===== config.mk =====
export PLATFORM = ihp-sg13g2
export DESIGN_NAME = path_trace_sequencer
export DESIGN_NICKNAME = d
export VERILOG_FILES = /design/src/rtl/path_trace_sequencer.sv
export SDC_FILE = /design/constraint.sdc
export NUM_CORES = 1
export LEC_CHECK = 0
export BUFFER_PORTS_ARGS = -buffer_cell sg13g2_buf_2
export CAP_MARGIN = 20
export CORE_UTILIZATION = 56
export CTS_CLUSTER_SIZE = 6
export DETAILED_ROUTE_END_ITERATION = 10
export GPL_TIMING_DRIVEN = 0
export PLACE_DENSITY = 0.82
export REMOVE_ABC_BUFFERS = 1
export SLEW_MARGIN = 10
export SYNTH_ARGS = -nofsm -noshare
export SYNTH_HDL_FRONTEND = slang
export SYNTH_SLANG_ARGS = --single-unit

===== constraint.sdc =====
create_clock -name clk -period 1.9 [get_ports clk]
set_clock_uncertainty 0.2 [all_clocks]
set_input_delay 0.19 -clock clk [delete_from_list [all_inputs] [get_ports clk]]
set_output_delay 0.19 -clock clk [all_outputs]
set_load 0.01 [all_outputs]

===== src/rtl/path_trace_sequencer.sv =====
// Frame sequencer for a path tracer: walks tiles, samples and bounces through the
// ray-gen/trace/shade/accumulate stages. Macro PATH_TRACE_EARLY_TERMINATE_EN enables miss early-out.
module path_trace_sequencer #(
    parameter int unsigned NUM_TILES   = 64,
    parameter int unsigned SPP         = 8,
    parameter int unsigned MAX_BOUNCES = 4
) (
    input  logic                clk,
    input  logic                rst,
    input  logic                i_frame_start,
    output logic                o_frame_busy,
    output logic                o_frame_done,
    output logic                o_gen_start,
    output logic                o_trace_start,
    output logic                o_shade_start,
    output logic                o_accum_start,
    input  logic                i_gen_busy,
    input  logic                i_trace_busy,
    input  logic                i_shade_busy,
    input  logic                i_accum_busy,
    input  logic                i_trace_any_hit,
    output logic [((NUM_TILES > 1) ? $clog2(NUM_TILES) : 1)-1:0]     o_tile_ndx,
    output logic [((SPP > 1) ? $clog2(SPP) : 1)-1:0]                 o_sample_ndx,
    output logic [((MAX_BOUNCES > 1) ? $clog2(MAX_BOUNCES) : 1)-1:0] o_bounce_ndx,
    output logic [31:0]         o_frame_cycles
);

    localparam int unsigned TILE_W   = (NUM_TILES > 1) ? $clog2(NUM_TILES) : 1;
    localparam int unsigned SAMPLE_W = (SPP > 1) ? $clog2(SPP) : 1;
    localparam int unsigned BOUNCE_W = (MAX_BOUNCES > 1) ? $clog2(MAX_BOUNCES) : 1;

    localparam logic [TILE_W-1:0]   TILE_LAST   = TILE_W'(NUM_TILES - 1);
    localparam logic [SAMPLE_W-1:0] SAMPLE_LAST = SAMPLE_W'(SPP - 1);
    localparam logic [BOUNCE_W-1:0] BOUNCE_LAST = BOUNCE_W'(MAX_BOUNCES - 1);

    typedef enum logic [3:0] {
        StIdle,
        StGen,
        StGenWait,
        StTrace,
        StTraceWait,
        StShade,
        StShadeWait,
        StAccum,
        StAccumWait,
        StDone
    } state_t;

    state_t              r_state;
    state_t              w_state_next;
    logic [TILE_W-1:0]   r_tile_ndx;
    logic [TILE_W-1:0]   w_tile_next;
    logic [SAMPLE_W-1:0] r_sample_ndx;
    logic [SAMPLE_W-1:0] w_sample_next;
    logic [BOUNCE_W-1:0] r_bounce_ndx;
    logic [BOUNCE_W-1:0] w_bounce_next;
    logic                r_hit_latch;
    logic                w_hit_next;
    logic [31:0]         r_frame_cycles;
    logic [31:0]         w_cycles_next;
    logic                w_bounce_end;

`ifdef PATH_TRACE_EARLY_TERMINATE_EN
    // A missed ray is shaded once (sky/environment) and the sample ends there.
    assign w_bounce_end = (r_bounce_ndx == BOUNCE_LAST) || !r_hit_latch;
`else
    logic w_unused_hit_latch;
    assign w_unused_hit_latch = r_hit_latch;
    assign w_bounce_end       = (r_bounce_ndx == BOUNCE_LAST);
`endif

    always_ff @(posedge clk) begin
        if (rst) begin
            r_state        <= StIdle;
            r_tile_ndx     <= '0;
            r_sample_ndx   <= '0;
            r_bounce_ndx   <= '0;
            r_hit_latch    <= 1'b0;
            r_frame_cycles <= '0;
        end else begin
            r_state        <= w_state_next;
            r_tile_ndx     <= w_tile_next;
            r_sample_ndx   <= w_sample_next;
            r_bounce_ndx   <= w_bounce_next;
            r_hit_latch    <= w_hit_next;
            r_frame_cycles <= w_cycles_next;
        end
    end

    always_comb begin
        w_state_next  = r_state;
        w_tile_next   = r_tile_ndx;
        w_sample_next = r_sample_ndx;
        w_bounce_next = r_bounce_ndx;
        w_hit_next    = r_hit_latch;
        w_cycles_next = r_frame_cycles;

        // Counts every busy cycle, DONE included; saturates rather than wraps.
        if (r_state != StIdle && r_frame_cycles != 32'hFFFF_FFFF) begin
            w_cycles_next = r_frame_cycles + 32'd1;
        end

        unique case (r_state)
            StIdle: begin
                if (i_frame_start) begin
                    w_state_next  = StGen;
                    w_tile_next   = '0;
                    w_sample_next = '0;
                    w_bounce_next = '0;
                    w_cycles_next = '0;
                end
            end
            StGen:       w_state_next = StGenWait;
            StGenWait: begin
                if (!i_gen_busy) begin
                    w_state_next  = StTrace;
                    w_bounce_next = '0;
                end
            end
            StTrace:     w_state_next = StTraceWait;
            StTraceWait: begin
                if (!i_trace_busy) begin
                    w_hit_next   = i_trace_any_hit;
                    w_state_next = StShade;
                end
            end
            StShade:     w_state_next = StShadeWait;
            StShadeWait: begin
                if (!i_shade_busy) begin
                    if (w_bounce_end) begin
                        w_state_next = StAccum;
                    end else begin
                        w_bounce_next = r_bounce_ndx + BOUNCE_W'(1);
                        w_state_next  = StTrace;
                    end
                end
            end
            StAccum:     w_state_next = StAccumWait;
            StAccumWait: begin
                if (!i_accum_busy) begin
                    if (r_sample_ndx < SAMPLE_LAST) begin
                        w_sample_next = r_sample_ndx + SAMPLE_W'(1);
                        w_state_next  = StGen;
                    end else begin
                        w_sample_next = '0;
                        if (r_tile_ndx < TILE_LAST) begin
                            w_tile_next  = r_tile_ndx + TILE_W'(1);
                            w_state_next = StGen;
                        end else begin
                            w_state_next = StDone;
                        end
                    end
                end
            end
            StDone:      w_state_next = StIdle;
            default:     w_state_next = StIdle;
        endcase
    end

    // Start pulses come straight from the issue states, so at most one is ever high.
    assign o_gen_start    = (r_state == StGen);
    assign o_trace_start  = (r_state == StTrace);
    assign o_shade_start  = (r_state == StShade);
    assign o_accum_start  = (r_state == StAccum);
    assign o_frame_busy   = (r_state != StIdle);
    assign o_frame_done   = (r_state == StDone);
    assign o_tile_ndx     = r_tile_ndx;
    assign o_sample_ndx   = r_sample_ndx;
    assign o_bounce_ndx   = r_bounce_ndx;
    assign o_frame_cycles = r_frame_cycles;

endmodule


===== ihp-sg13g2_excerpts/config.mk =====
# From ihp-sg13g2/config.mk (excerpt)
# A value set with ?= is a default, which the design's own settings replace.
export DONT_USE_CELLS += \
sg13g2_lgcp_1 \
sg13g2_sighold \
sg13g2_slgcp_1 \
sg13g2_dfrbp_2
export IO_PLACER_V ?= Metal2
export IO_PLACER_H ?= Metal3
export MIN_ROUTING_LAYER    ?= Metal2
export MAX_ROUTING_LAYER    ?= Metal5

===== ihp-sg13g2_excerpts/tech.lef =====
# From ihp-sg13g2/lef/sg13g2_tech.lef (excerpt)
LAYER Metal2
  TYPE ROUTING ;
  DIRECTION VERTICAL ;
  PITCH 0.48 ;
  WIDTH 0.20 ;
END Metal2
LAYER Metal3
  TYPE ROUTING ;
  DIRECTION HORIZONTAL ;
  PITCH 0.42 ;
  WIDTH 0.20 ;
END Metal3
LAYER Metal4
  TYPE ROUTING ;
  DIRECTION VERTICAL ;
  PITCH 0.48 ;
  WIDTH 0.20 ;
END Metal4
LAYER Metal5
  TYPE ROUTING ;
  DIRECTION HORIZONTAL ;
  PITCH 0.42 ;
  WIDTH 0.20 ;
END Metal5
# From ihp-sg13g2/lef/sg13g2_stdcell.lef (excerpt)
SITE CoreSite
  CLASS CORE ;
  SIZE 0.48 BY 3.78 ;
END CoreSite

===== ihp-sg13g2_excerpts/setRC.tcl =====
# From ihp-sg13g2/setRC.tcl (excerpt)
# Resistance in kohm and capacitance in pF, per um of wire. Final timing uses extracted values instead.
set_layer_rc -layer Metal2 -resistance 2.53519E-03 -capacitance 1.69121E-04
set_layer_rc -layer Metal3 -resistance 1.54329E-03 -capacitance 1.82832E-04
set_layer_rc -layer Metal4 -resistance 6.31424E-04 -capacitance 1.66454E-04
set_layer_rc -layer Metal5 -resistance 6.84051E-04 -capacitance 8.57431E-05
set_wire_rc -signal -resistance 2.07259E-03 -capacitance 1.73072E-04
set_wire_rc -clock -resistance 2.48603E-03 -capacitance 1.44812E-04

===== ihp-sg13g2_excerpts/cells.lib =====
/* Parts of the Liberty data used for synthesis and timing (excerpt, values as in the source). It
   holds, for a selection of cell families, the type with the most instances after synthesis (run
   1). Some cells of the worst setup path after synthesis (run 1) are included. Delay tables are
   given for some arcs of that path, cut to the rows and columns near its slews and loads.
   Everything else is left out. */
/* ihp-sg13g2/lib/sg13g2_stdcell_typ_1p20V_25C.lib */
library (sg13g2_stdcell_typ_1p20V_25C) {
  delay_model : table_lookup;
  capacitive_load_unit (1,pf);
  leakage_power_unit : "1pW";
  time_unit : "1ns";
  voltage_unit : "1V";
  input_threshold_pct_fall : 50;
  input_threshold_pct_rise : 50;
  nom_temperature : 25;
  nom_voltage : 1.2;
  output_threshold_pct_fall : 50;
  output_threshold_pct_rise : 50;
  slew_lower_threshold_pct_fall : 20;
  slew_lower_threshold_pct_rise : 20;
  slew_upper_threshold_pct_fall : 80;
  slew_upper_threshold_pct_rise : 80;
  operating_conditions (sg13g2_stdcell_typ_1p20V_25C) {
    process : 1;
    temperature : 25;
    voltage : 1.2;
  }
  lu_table_template (TIMING_DELAY_7x7ds1) {
    variable_1 : input_net_transition;
    variable_2 : total_output_net_capacitance;
  }
  cell (sg13g2_a21oi_1) {
    area : 9.072;
    cell_leakage_power : 114.477;
    pin (Y) {
      direction : "output";
      function : "!((A1*A2)+B1)";
      timing () {
        related_pin : "A2";
        timing_sense : negative_unate;
        timing_type : combinational;
        cell_rise (TIMING_DELAY_7x7ds1) {
          index_1 ("0.0186, 0.0966");
          index_2 ("0.001, 0.0234");
          values ( \
            "0.0549455, 0.186451", \
            "0.0831245, 0.219637" \
          );
        }
      }
    }
    pin (A1) {
      direction : "input";
      capacitance : 0.00301392;
    }
    pin (A2) {
      direction : "input";
      capacitance : 0.00304949;
    }
    pin (B1) {
      direction : "input";
      capacitance : 0.00287829;
    }
  }
  cell (sg13g2_dfrbpq_1) {
    area : 48.9888;
    cell_leakage_power : 510.516;
    pin (Q) {
      direction : "output";
      function : "IQ";
      timing () {
        related_pin : "CLK";
        timing_sense : non_unate;
        timing_type : rising_edge;
        cell_rise (TIMING_DELAY_7x7ds1) {
          index_1 ("0.0186, 0.0966");
          index_2 ("0.0234, 0.039, 0.0648");
          values ( \
            "0.221556, 0.264872, 0.336742", \
            "0.259702, 0.303134, 0.374646" \
          );
        }
      }
    }
    pin (CLK) {
      direction : "input";
      capacitance : 0.00276968;
    }
    pin (D) {
      direction : "input";
      capacitance : 0.00141962;
    }
    pin (RESET_B) {
      direction : "input";
      capacitance : 0.00508666;
    }
    ff (IQ,IQN) {
      clear : "RESET_B'";
      clocked_on : "CLK";
      next_state : "D";
    }
  }
  cell (sg13g2_nand4_1) {
    area : 10.8864;
    cell_leakage_power : 91.5718;
    pin (Y) {
      direction : "output";
      function : "!(A*B*C*D)";
      timing () {
        related_pin : "C";
        timing_sense : negative_unate;
        timing_type : combinational;
        cell_fall (TIMING_DELAY_7x7ds1) {
          index_1 ("0.0966, 0.174, 0.3294");
          index_2 ("0.001, 0.0234, 0.039");
          values ( \
            "0.10484, 0.287102, 0.410026", \
            "0.122763, 0.31317, 0.436788", \
            "0.149237, 0.359991, 0.487556" \
          );
        }
      }
      timing () {
        related_pin : "D";
        timing_sense : negative_unate;
        timing_type : combinational;
        cell_fall (TIMING_DELAY_7x7ds1) {
          index_1 ("0.0966, 0.174");
          index_2 ("0.001, 0.0234");
          values ( \
            "0.108794, 0.289985", \
            "0.1265, 0.313436" \
          );
        }
      }
    }
    pin (A) {
      direction : "input";
      capacitance : 0.00287103;
    }
    pin (B) {
      direction : "input";
      capacitance : 0.00301034;
    }
    pin (C) {
      direction : "input";
      capacitance : 0.00302907;
    }
    pin (D) {
      direction : "input";
      capacitance : 0.00299934;
    }
  }
  cell (sg13g2_nor2_1) {
    area : 7.2576;
    cell_leakage_power : 82.9235;
    pin (Y) {
      direction : "output";
      function : "!(A+B)";
    }
    pin (A) {
      direction : "input";
      capacitance : 0.00304068;
    }
    pin (B) {
      direction : "input";
      capacitance : 0.00291906;
    }
  }
  cell (sg13g2_nor4_2) {
    area : 21.7728;
    pin (Y) {
      direction : "output";
      function : "!(A+B+C+D)";
      timing () {
        related_pin : "B";
        timing_sense : negative_unate;
        timing_type : combinational;
        cell_rise (TIMING_DELAY_7x7ds1) {
          index_1 ("0.174, 0.3294");
          index_2 ("0.001, 0.0468");
          values ( \
            "0.148284, 0.429142", \
            "0.171035, 0.469407" \
          );
        }
      }
    }
    pin (A) {
      direction : "input";
      capacitance : 0.00575888;
    }
    pin (B) {
      direction : "input";
      capacitance : 0.00571716;
    }
    pin (C) {
      direction : "input";
      capacitance : 0.00567206;
    }
    pin (D) {
      direction : "input";
      capacitance : 0.00553397;
    }
  }
  cell (sg13g2_or3_1) {
    area : 12.7008;
    pin (X) {
      direction : "output";
      function : "(A+B+C)";
      timing () {
        related_pin : "C";
        timing_sense : positive_unate;
        timing_type : combinational;
        cell_fall (TIMING_DELAY_7x7ds1) {
          index_1 ("0.174, 0.3294, 0.6408");
          index_2 ("0.001, 0.0234");
          values ( \
            "0.164365, 0.241043", \
            "0.199386, 0.278259", \
            "0.247848, 0.333104" \
          );
        }
      }
    }
    pin (A) {
      direction : "input";
      capacitance : 0.00259423;
    }
    pin (B) {
      direction : "input";
      capacitance : 0.00252763;
    }
    pin (C) {
      direction : "input";
      capacitance : 0.00240308;
    }
  }
}

==> Word-level counts from Yosys, hierarchy flattened <==
Cells that the tools add are included.
{ "totals": {"register_bits": 47, "latchBits": 0, "mem_bits_rw": 0, "romBits": 0, "in_bits": 8, "output_inout_bits": 49, "n_memories": 0} }
{ "op_classes": {"add_sub_neg": 4, "n_mul": 0, "div": 0, "order_cmp": 2, "n_eq_ne": 19, "n_shift": 0, "n_mux": 26, "bitwise_logic": 0, "reduce_logical": 9} }
{ "ops": {"columns": ["op", "n"], "rows": [
  ["$mux 32", 3],
  ["$pmux 4 s9", 1],
  ["$add 32x1->32 const B", 1],
  ["$ne 32x32->1 const B", 1],
  ["$mux 4", 7],
  ["$mux 6", 4],
  ["$eq 4x3->1 const B", 4],
  ["$ne 2x2->1 const B", 8],
  ["$reduce_and 5->1", 3],
  ["$mux 3", 4],
  ["$pmux 6 s2", 1],
  ["$eq 4x2->1 const B", 2],
  ["$eq 4x4->1 const B", 2],
  ["$mux 2", 4],
  ["$add 6x1->6 const B", 1],
  ["$lt 6x6->1 const B", 1],
  ["$pmux 2 s3", 1],
  ["$pmux 3 s2", 1],
  ["$eq 4x1->1 const B", 1],
  ["$logic_not 4->1", 1],
  ["$reduce_bool 4->1", 1],
  ["$add 3x1->3 const B", 1],
  ["$lt 3x3->1 const B", 1],
  ["$reduce_and 3->1", 1],
  ["5 further kinds", 5]
]} }

==> Longest topological paths before layout <==
Gate-level depths: netlist (run 1).
{ "logic_depth": {"ltp_word": 5, "mapped_depth": 7} }

==> Least setup slack after synthesis (run 1) <==
Ideal clock, no wire load.
{ "synth_path": {"path_kind": "register -> register", "start": "register r_frame_cycles[4], in the netlist o_frame_cycles[4]", "end": "register r_frame_cycles[24], in the netlist o_frame_cycles[24]", "setup_ps": 124, "arrival_ps": 1247, "required_time_ps": 1576, "slack_ps": 329, "stages_incl_launch_ff": 6, "n_path_buf": 0, "period_less_slack_ps": 1571, "path_cell_list": "dfrbpq_1 > nand4_1 > nor4_2 > nand4_1 > or3_1 > a21oi_1"} }
{ "synth_via": {"elab_chain_cells": 5} }
{ "synth_lines": {"columns": ["item", "line", "text"], "rows": [
  ["start: declaration", "59", "logic [31:0] r_frame_cycles;"],
  ["start signal: assignment", "86", "r_frame_cycles <= w_cycles_next;"],
  ["parallel branches: the longest is 2 deep, another holds $add 32x1->32", null, null],
  ["$mux 32 *", "99", "if (r_state != StIdle && r_frame_cycles != 32'hFFFF_FFFF) begin"],
  ["$mux 32", "105", "if (i_frame_start) begin"],
  ["$mux 32 *", "103", "unique case (r_state)"]
]} }
Every way passes the cells marked *.
A chain may end at the register's enable or synchronous reset.

==> Worst setup path after layout (run 1) <==
{ "layout_path": {"start": "register r_state[1]", "end": "register r_frame_cycles[15], in the netlist o_frame_cycles[15]"} }
{ "layout_via": {"elab_chain_cells": 5} }
{ "layout_lines": {"columns": ["item", "line", "text"], "rows": [
  ["start: declaration", "49", "state_t r_state;"],
  ["start signal: assignment", "74", "r_state <= StIdle;"],
  ["start signal: assignment", "81", "r_state <= w_state_next;"],
  ["$reduce_bool 4->1", "99", null],
  ["$logic_and 1x1->1", "99", null],
  ["$mux 32", "99", null],
  ["$mux 32", "105", null],
  ["$mux 32 *", "103", null]
]} }
Every way passes the cells marked *; elsewhere a longest branch is shown, timed or not.

==> Use of the excerpt's cells after synthesis (run 1) <==
{ "synth_cell_usage": {"columns": ["lib_cell", "n", "total_area_um2"], "rows": [
  ["dfrbpq_1", 47, 2302.5],
  ["a21oi_1", 39, 353.8],
  ["nor2_1", 33, 239.5],
  ["nand4_1", 18, 196.0],
  ["or3_1", 6, 76.2],
  ["nor4_2", 4, 87.1],
  ["other types (26)", 164, 1652.9],
  ["total", 311, 4907.9]
]} }

==> Slew, load and delay along the worst setup path after synthesis (run 1) <==
Ideal clock, no wire load.
{ "synth_launch": {"path_kind": "register -> register", "launch_clock_arrival_ns": 0.0000} }
{ "synth_path_arcs": {"columns": ["lib_cell", "pins", "edge_in_out", "in_slew_ns", "fanout", "load_cap_pF", "cell_delay_ns", "t_out_ns"], "rows": [
  ["dfrbpq_1", "CLK -> Q", "rise -> rise", 0.0000, 6, 0.0279, 0.2249, 0.2249],
  ["nand4_1", "D -> Y", "rise -> fall", 0.1211, 5, 0.0191, 0.2620, 0.4870],
  ["nor4_2", "B -> Y", "fall -> rise", 0.2418, 5, 0.0154, 0.2490, 0.7360],
  ["nand4_1", "C -> Y", "rise -> fall", 0.2153, 6, 0.0164, 0.2642, 1.0002],
  ["or3_1", "C -> X", "fall -> fall", 0.2222, 1, 0.0030, 0.1822, 1.1824],
  ["a21oi_1", "A2 -> Y", "fall -> rise", 0.0387, 1, 0.0014, 0.0646, 1.2470]
]} }
{ "synth_path_end": {"arrival_ns": 1.2470, "required_time_ns": 1.5760, "slack_ns": 0.3290} }

==> results of run 1 <==
-- through the flow --
step | utilization | power (mW) | hold slack, ns
6_report | 0.713 | 1.94 | 0.0587
5_1_grt | 0.713 | 2.01 | 0.0444
4_1_cts | 0.703 | 1.94 | 0.0473
3_5_place_dp | 0.681 | 1.55 | 0.104
3_3_place_gp | 0.671 | 1.53 | 0.0904
2_1_floorplan | - | 1.49 | 0.0427
-- power breakdown --
| group | internal [mW] | total, mW | switching (mW) |
|---|---|---|---|
| clock network | 0.176 | 0.389 | 0.213 |
| registers | 1.35 | 1.36 | 0.0108 |
| logic | 0.0671 | 0.187 | 0.120 |
-- how the worst max path moves through the flow --
stage,from,to,slack (ns),cells after the start
2_1_floorplan,o_frame_cycles[4]$_SDFF_PP0_,o_frame_cycles[24]$_SDFF_PP0_,0.32,5
3_3_place_gp,o_frame_cycles[0]$_SDFF_PP0_,o_frame_cycles[26]$_SDFF_PP0_,0.03,5
3_5_place_dp,r_state[1]$_SDFFE_PP0P_,o_frame_cycles[26]$_SDFF_PP0_,-0.03,7
4_1_cts,o_frame_cycles[0]$_SDFF_PP0_,o_frame_cycles[25]$_SDFF_PP0_,0.03,5
5_1_grt,r_state[1]$_SDFFE_PP0P_,o_frame_cycles[9]$_SDFF_PP0_,-0.004,9
6_report,r_state[1]$_SDFFE_PP0P_,o_frame_cycles[15]$_SDFF_PP0_,0.14,8
-- critical path: cells and delay by family (launching register included) --
family / cells / cell delay (ns)
compound gates: 1 / 0.18
buf+inv: 3 / 0.42
flops: 1 / 0.17
mux: 1 / 0.16
simple gates: 3 / 0.51
-- timing repair --
action | CTS | global route
endpoints found under the setup margin | 5 | 27
hold buffers | 1 | 0
pin swaps | 2 | 5
setup buffers | 3 | 9
resized for setup | 0 | 2
endpoints found under the hold margin | 2 | 0
-- cells by family (layout without fill, tap and decap cells) --
family	Yosys count	count (layout)	share of synthesized area
buffers and inverters	24	105	0.0314
AO/OA/AOI/OAI	65	65	0.128
AND/OR/NAND/NOR	156	156	0.310
multiplexers	4	4	0.0189
XOR/XNOR	14	14	0.0414
other	1	47	0.00148
flip-flops	47	47	0.469
-- area by class of cell --
type | instances | area (sq um)
clock inverters | 1 | 5.44
flip-flops and latches | 47 | 2300
fillers | 404 | 2420
repair buffers | 80 | 713
tie cells | 47 | 341
clock buffers | 9 | 131
multi-input cells | 239 | 2450
inverters | 15 | 81.6
-- per-layer routing --
layer   track usage  vias up  wire (microns)
Metal1            -     1363               -
Metal2        0.220     1117            5660
Metal3        0.114       45            3710
Metal4            0        0             183
Metal5            0        -               0
-- placed cells by master (no fill, tap or decap), types with 16 or more instances in the layout --
cell,n
nor3_1,19
inv_1,16
buf_1,20
nand3_1,16
tiehi,47
dfrbpq_1,47
nand4_1,18
nor2_1,33
o21ai_1,17
buf_2,56
a21oi_1,39
-- state kept, by name, indices dropped and copies added (netlist names) --
signal,cells
o_frame_cycles,32
o_tile_ndx,6
r_state,4
o_sample_ndx,3
o_bounce_ndx,2
==> flow_metrics.tcl, run 1 <==
set metrics [dict create \
    period_share 0.928 \
    drv_fanout 0 \
    post-synth-top-count-cell "dfrbpq_1" \
    final_cells 438 \
    layout-drive-gt1-share 0.171 \
    clk_latency_ns 0.23 \
    maxSlewViolCount 0 \
    grt_max_degree 9 \
    status "complete, no violations" \
    antenna_found_initial 0 \
    rr_startpoint "r_state[1]$_SDFFE_PP0P_" \
    power.leakage_nw 176 \
    ir_drop_v 0.00412 \
    routabilityCongestion 0.474 \
    synth.area.top_cells "dfrbpq_1 47%, a21oi_1 7.2%, nor2_1 4.9%, nand4_1 4.0%, nor3_1 3.7%" \
    htree_levels 3 \
    coreArea_sq_um 8450 \
    area_growth_pct 22.8 \
    path_common_cell "buf_1" \
    synth_commonest_cells "47 x dfrbpq_1, 39 x a21oi_1, 33 x nor2_1, 20 x nor3_1, 18 x nand4_1" \
    wirelength_mm 9.56 \
    ios 57 \
    r2r_end "o_frame_cycles[15]$_SDFF_PP0_" \
    num_rows 24 \
    wire_per_inst_microns 21.8 \
    track_usage 0.0804 \
    clock_sinks 47 \
    drt-vias-per-instance 5.76 \
    max_cap_violations 0 \
    first_pass_iters 4 \
    crit_chain "buf_1, buf_2, nor4_2, buf_1, or4_1, a21oi_2, nand3_1, mux2_1" \
    cp_slowest_cell "or4_1" \
    setup_ws_ns 0.137 \
    hp-start "i_accum_busy" \
    required_ns 1.81 \
    synthCells 311 \
    max_freq_mhz 567 \
    die_area_sq_um 16500 \
    fin_nets 447 \
    grt_overflow 0 \
    crit_type "register to register" \
    min_path_cells 3 \
    cp_max_fo 8 \
    synth_area_per_cell_sq_um 15.8 \
    timing.reg2reg.worst_path_depth 8 \
    worst_pin_slew_ns 0.470 \
    taps 0 \
    diodes 0 \
    r2r_slack_ns 0.14 \
    cpPeakStageDelay_ns 0.27 \
    place_area_sq_um 5760 \
    clockRootBuffer "buf_4" \
    end_kind "register" \
    worstPathArrival_ns 1.67 \
    tritoncts "built" \
    clockBufferDepth 2 \
    p_per_area_nw_per_um2 322 \
    finalHoldViolCount 0 \
    grt_pass1_wl_mm 15.3 \
    min_to "r_state[2]$_SDFFE_PP0P_" \
    synthFlopType "dfrbpq_1" \
    grt_pass1_vias 2482 \
    hp-class "primary input to register" \
    relSlewSlack 0.813 \
    stdcell_area_sq_um 6030 \
    drt-initial-drc-count 115 \
    drc_errors 0 \
    setup_tns_ns 0 \
    die_h_microns 129 \
    yosysSeqAreaShare 0.469 \
    clkTransAtPathRegs_ns 0.05 \
    yosysWarnings 1 \
    fin_crit_ns 1.76 \
    worst_setup_path_start_kind "register" \
    dp_hpwl_mm 7.37 \
    finalSetupViolations 0 \
    via_count 2525 \
    start_util 0.581 \
    cts_buffers 9 \
    pre_cts_ws_ns -0.0286 \
    synth_top_area_frac 0.469 \
    die_w_microns 129 \
    synth.distinct_cells 32 \
    ys_ff_latch 47 \
    yosysTopAreaCell "dfrbpq_1" \
    dp.cells 415 \
    netlist_area_sq_um 4910 \
    port_buffers 55 \
    ant_nets 0 \
]
(Power assumes the default switching activity.)
==> inputs of run 2 (changes only) <==
--- a/config.mk
+++ b/config.mk
@@ -7,11 +7,11 @@
 export LEC_CHECK = 0
 export BUFFER_PORTS_ARGS = -buffer_cell sg13g2_buf_2
 export CAP_MARGIN = 20
-export CORE_UTILIZATION = 56
+export CORE_UTILIZATION = 51
 export CTS_CLUSTER_SIZE = 6
 export DETAILED_ROUTE_END_ITERATION = 10
 export GPL_TIMING_DRIVEN = 0
-export PLACE_DENSITY = 0.82
+export PLACE_DENSITY = 0.78
 export REMOVE_ABC_BUFFERS = 1
 export SLEW_MARGIN = 10
 export SYNTH_ARGS = -nofsm -noshare
==> constraint.sdc (replaced) <==
create_clock -name clk -period 1.5 [get_ports clk]
set_clock_uncertainty 0.2 [all_clocks]
set_input_delay 0.15 -clock clk [delete_from_list [all_inputs] [get_ports clk]]
set_output_delay 0.15 -clock clk [all_outputs]
set_load 0.01 [all_outputs]
==> run 2 against run 1 <==
  * The run now ends with negative setup slack unresolved
  * Sequential share of layout area shrank 3.7 points
  * Worst hold slack lost 0.030 ns
  * Fmax grew 16%
  * Global-route usage grew 0.30 points
  * Largest power group unchanged
  * Highest routed layer is now Metal5
==> flow_metrics.tcl, run 2 (synthesized netlist as in run 1, its figures left out) <==
set metrics [dict create \
    status "finished with violations" \
    violations "negative setup slack" \
    coreArea_sq_um 9210 \
    power.leakage_nw 189 \
    track_usage 0.0834 \
    place_area_sq_um 5760 \
    p_per_area_nw_per_um2 376 \
    ant_nets 0 \
    clockBufferDepth 2 \
    clkTransAtPathRegs_ns 0.05 \
    max_freq_mhz 658 \
    fin_crit_ns 1.52 \
    htree_levels 3 \
    switching_share 0.187 \
    wire_per_inst_microns 23.3 \
    grt_pass1_wl_mm 16.9 \
    max_cap_violations 0 \
    largest_reg_flops 32 \
    taps 0 \
    diodes 0 \
    routabilityCongestion 0.472 \
    final_cell_mix "72 x buf_2, 53 x buf_1, 47 x tiehi, 31 x nor2_1" \
    fin_nets 507 \
    finalHoldViolCount 0 \
    clock_power_share 0.201 \
    pre_cts_ws_ns -0.391 \
    drt-vias-per-instance 6.04 \
    crit_type "register to register" \
    die_area_sq_um 17700 \
    tritoncts "built" \
    maxSlewViolCount 0 \
    period_share 1.01 \
    final_cells 498 \
    cts_buffers 9 \
    cp_max_fo 8 \
    via_count 3008 \
    drv_fanout 0 \
    worst_pin_slew_ns 0.220 \
    clk_latency_ns 0.23 \
    finalSetupViolations 4 \
    rsz0062_at_grt "yes" \
    stdcell_area_sq_um 6770 \
    final_common_cell "buf_2" \
    required_ns 1.41 \
    drc_errors 0 \
    wirelength_mm 11.6 \
    first_pass_iters 5 \
    grt_max_degree 9 \
    fillerInstances 432 \
    grt_overflow 0 \
    comb_power_share 0.119 \
    ir_drop_v 0.00476 \
    relSlewSlack 0.912 \
    grt_pass1_vias 2628 \
    internal_power_mw 2.07 \
    layout-drive-gt1-share 0.283 \
    setup_ws_ns -0.0190 \
    end_kind "register" \
    port_buffers 55 \
    clock_sinks 47 \
    worst_setup_path_start_kind "register" \
    ios 57 \
    start_util 0.533 \
    drt-initial-drc-count 292 \
    dp_hpwl_mm 7.59 \
    switchingPower_mw 0.475 \
    dp.cells 415 \
    p_total_mw 2.54 \
    area_growth_pct 37.9 \
    seqPwrFrac 0.680 \
    clockRootBuffer "buf_4" \
    die_w_microns 133 \
    antenna_found_initial 0 \
    die_h_microns 133 \
    worstPathArrival_ns 1.43 \
    num_rows 25 \
    hp-class "primary input to register" \
]
==> run 2: power by group through the flow <==
stage / logic [mW] / clock network [mW] / registers, mW
2_1_floorplan: 0.123 / 0 / 1.76
3_3_place_gp: 0.178 / 0 / 1.77
3_5_place_dp: 0.215 / 0 / 1.75
4_1_cts: 0.256 / 0.514 / 1.73
5_1_grt: 0.331 / 0.573 / 1.73
6_report: 0.302 / 0.512 / 1.73
==> run 2: routing by layer <==
layer   vias up  routed length (microns)  global-route usage
Metal3      152                     4280               0.109
Metal2     1365                     6450               0.237
Metal4        2                      885             0.00478
Metal5        -                        5                   0
Metal1     1489                        -                   -
==> run 2: worst max-delay path: stages (launching register included) <==
cell and delay [ns]:
dfrbpq_2 0.22, buf_8 0.09, nor4_2 0.05, buf_2 0.11, buf_1 0.09, nor3_2 0.18, nand4_1 0.13, buf_2 0.12
or3_1 0.14, a21oi_2 0.07
==> run 2: path summary, 6_finish.rpt <==
check             slack (ns)                           from  cells past startpoint                            end
setup / recovery       -0.02        r_state[0]$_SDFFE_PP0P_                      9  o_frame_cycles[25]$_SDFF_PP0_
hold / removal          0.03                            rst                      3   o_sample_ndx[0]$_SDFFE_PP0P_
setup reg to reg       -0.02        r_state[0]$_SDFFE_PP0P_                      9  o_frame_cycles[25]$_SDFF_PP0_
hold reg to reg         0.12  o_frame_cycles[19]$_SDFF_PP0_                      2  o_frame_cycles[19]$_SDFF_PP0_
==> run 2: area by class of cell <==
| cell class | instances | area (sq um) | area share |
|---|---|---|---|
| multi-input combinational | 239 | 2580 | 0.381 |
| tie | 47 | 341 | 0.0504 |
| timing repair buffer | 140 | 1290 | 0.191 |
| sequential | 47 | 2340 | 0.345 |
| clock inverter | 1 | 5.44 | 0.000804 |
| clock buffer | 9 | 131 | 0.0193 |
| inverter | 15 | 81.6 | 0.0121 |
==> run 2: what timing repair did <==
| item | CTS | global route |
|---|---|---|
| setup buffers | 38 | 35 |
| hold endpoints to repair | 2 | 0 |
| pin swaps | 18 | 32 |
| endpoints found under the setup margin | 43 | 41 |
| resized for setup | 31 | 37 |
| hold buffers | 1 | 0 |
==> run 2: metrics by stage <==
| step | hold WS (ns) | utilization | TNS, ns |
|---|---|---|---|
| floorplan | 0.00272 | - | -0.369 |
| global placement | 0.100 | 0.616 | -10.87 |
| detailed placement | 0.105 | 0.625 | -7.60 |
| CTS | 0.0122 | 0.690 | 0 |
| global route | 0.0167 | 0.735 | -1.24 |
| finish | 0.0291 | 0.735 | -0.0333 |
==> inputs of run 3 (changes only) <==
==> constraint.sdc (replaced) <==
create_clock -name clk -period 1.5 [get_ports clk]
set_clock_uncertainty 0.2 [all_clocks]
set_input_delay 0.075 -clock clk [delete_from_list [all_inputs] [get_ports clk]]
set_output_delay 0.075 -clock clk [all_outputs]
set_load 0.01 [all_outputs]
==> run 3 against run 2 <==
  * The run still ends with negative setup slack unresolved
  * Core utilization is 0.43 points higher
  * Sequential share of layout area is 0.23 points lower
  * Wire length grew 0.11%
  * Sequential cell count stayed put
  * Final cell count rose by 0.40%
  * Worst hold slack improved by 0.013 ns
  * First-iteration DRC count is 3.8% lower
  * Die area is the same
  * Setup slack improved by 0.013 ns
  * Critical path type unchanged
  * Critical endpoint is now o_frame_cycles[4]$_SDFF_PP0_
==> flow_metrics.tcl, run 3 (synthesized netlist as in run 1, its figures left out) <==
set metrics [dict create \
    clockBufferDepth 2 \
    rsz0062_at_grt "yes" \
    maxSlewViolCount 0 \
    coreArea_sq_um 9210 \
    cp_max_fo 7 \
    fin_crit_ns 1.51 \
    start_util 0.533 \
    hp-class "primary input to register" \
    via_count 2981 \
    path_common_cell "buf_2" \
    clkTransAtPathRegs_ns 0.05 \
    end_kind "register" \
    grt_overflow 0 \
    num_rows 25 \
    final_cells 500 \
    setup_tns_ns -0.00869 \
    period_share 1.00 \
    wirelength_mm 11.6 \
    die_area_sq_um 17700 \
    area_growth_pct 38.7 \
    cpPeakStageDelay_ns 0.21 \
    antenna_found_initial 0 \
    clk_latency_ns 0.23 \
    stdcell_area_sq_um 6810 \
    routabilityCongestion 0.472 \
    grt_pass1_wl_mm 17.0 \
    drc_errors 0 \
    clockRootBuffer "buf_4" \
    port_buffers 55 \
    pre_cts_ws_ns -0.391 \
    drv_fanout 0 \
    place_area_sq_um 5760 \
    power.leakage_nw 190 \
    finalSetupViolations 2 \
    relSlewSlack 0.913 \
    hp-start "i_gen_busy" \
    grt_pass1_vias 2621 \
    tritoncts "built" \
    final_util 0.740 \
    fillerInstances 418 \
    final_common_cell "buf_2" \
    max_freq_mhz 664 \
    ir_drop_v 0.00487 \
    diodes 0 \
    worst_pin_slew_ns 0.219 \
    die_w_microns 133 \
    dp.cells 415 \
    rr_startpoint "o_frame_cycles[8]$_SDFF_PP0_" \
    clock_sinks 47 \
    violations "negative setup slack" \
    crit_type "register to register" \
    fin_nets 509 \
    layout-drive-gt1-share 0.288 \
    required_ns 1.41 \
    wire_per_inst_microns 23.3 \
    ant_nets 0 \
    track_usage 0.0835 \
    die_h_microns 133 \
    first_pass_iters 4 \
    ios 57 \
    p_total_mw 2.54 \
    setup_ws_ns -0.00607 \
    max_cap_violations 0 \
    worst_setup_path_start_kind "register" \
    final_cell_mix "74 x buf_2, 52 x buf_1, 47 x tiehi, 29 x nor2_1, 29 x dfrbpq_1" \
    finalHoldViolCount 0 \
    p_per_area_nw_per_um2 373 \
    crit_chain "nand4_1, buf_2, buf_2, buf_2, nor4_2, buf_4, a221oi_1, xnor2_1, nor2_1" \
    whs_ns 0.0422 \
    taps 0 \
    drt-initial-drc-count 281 \
    cp-startpoint "o_frame_cycles[8]$_SDFF_PP0_" \
    status "finished with violations" \
    dp_hpwl_mm 7.59 \
    worstPathArrival_ns 1.41 \
    largest_reg_flops 32 \
    cp_slowest_cell "dfrbpq_2" \
    htree_levels 3 \
    cts_buffers 9 \
    grt_max_degree 9 \
    drt-vias-per-instance 5.96 \
]
run 3: changes by cell type in the layout (fill, tap and decap cells not counted), sizes merged:
cell         change
dlygate4sd3      +3
buf              -1
run 3: repair_timing:
| action | 4_1_cts | 5_1_grt |
|---|---|---|
| setup buffers | 38 | 33 |
| pin swaps | 18 | 27 |
| hold endpoints to repair | 12 | 1 |
| setup endpoints to repair | 43 | 40 |
| gates resized for setup | 31 | 38 |
| hold buffers | 3 | 1 |
run 3: final timing paths:
check | end | slack [ns] | cells after the start
hold / removal | r_state[2]$_SDFFE_PP0P_ | 0.04 | 4
hold reg to reg | o_frame_cycles[19]$_SDFF_PP0_ | 0.13 | 2
setup / recovery | o_frame_cycles[4]$_SDFF_PP0_ | -0.006 | 9
setup reg to reg | o_frame_cycles[4]$_SDFF_PP0_ | -0.006 | 9
run 3: power by group:
group | switching (mW) | internal, mW | total (mW)
clock network | 0.285 | 0.223 | 0.508
logic | 0.176 | 0.128 | 0.304
registers | 0.0102 | 1.72 | 1.73
total | 0.471 | 2.07 | 2.54
run 3: critical path: cells and delay by family, from the launching register on:
kind                   cells  cell delay (ns)
buffers and inverters      4             0.43
AND/OR/NAND/NOR            3             0.32
AO/OA/AOI/OAI              1             0.09
XOR/XNOR                   1             0.13
flip-flops                 1             0.21
run 3: final cells by class:
cell class,count,area (sq um),area share
flip-flops and latches,47,2340,0.343
tie cells,47,341,0.0501
multi-input cells,239,2600,0.382
repair buffers,142,1320,0.193
inverters,15,81.6,0.0120
clock inverters,1,5.44,0.000799
clock buffers,9,131,0.0192
run 3: per-layer routing:
metal   part of all wire  global-route usage  vias up  wire length [microns]
Metal5                 0                   0        -                      0
Metal4             0.067             0.00239        0                    776
Metal3              0.37               0.109      138                   4260
Metal2              0.57               0.240     1349                   6600
Metal1                 -                   -     1494                      -
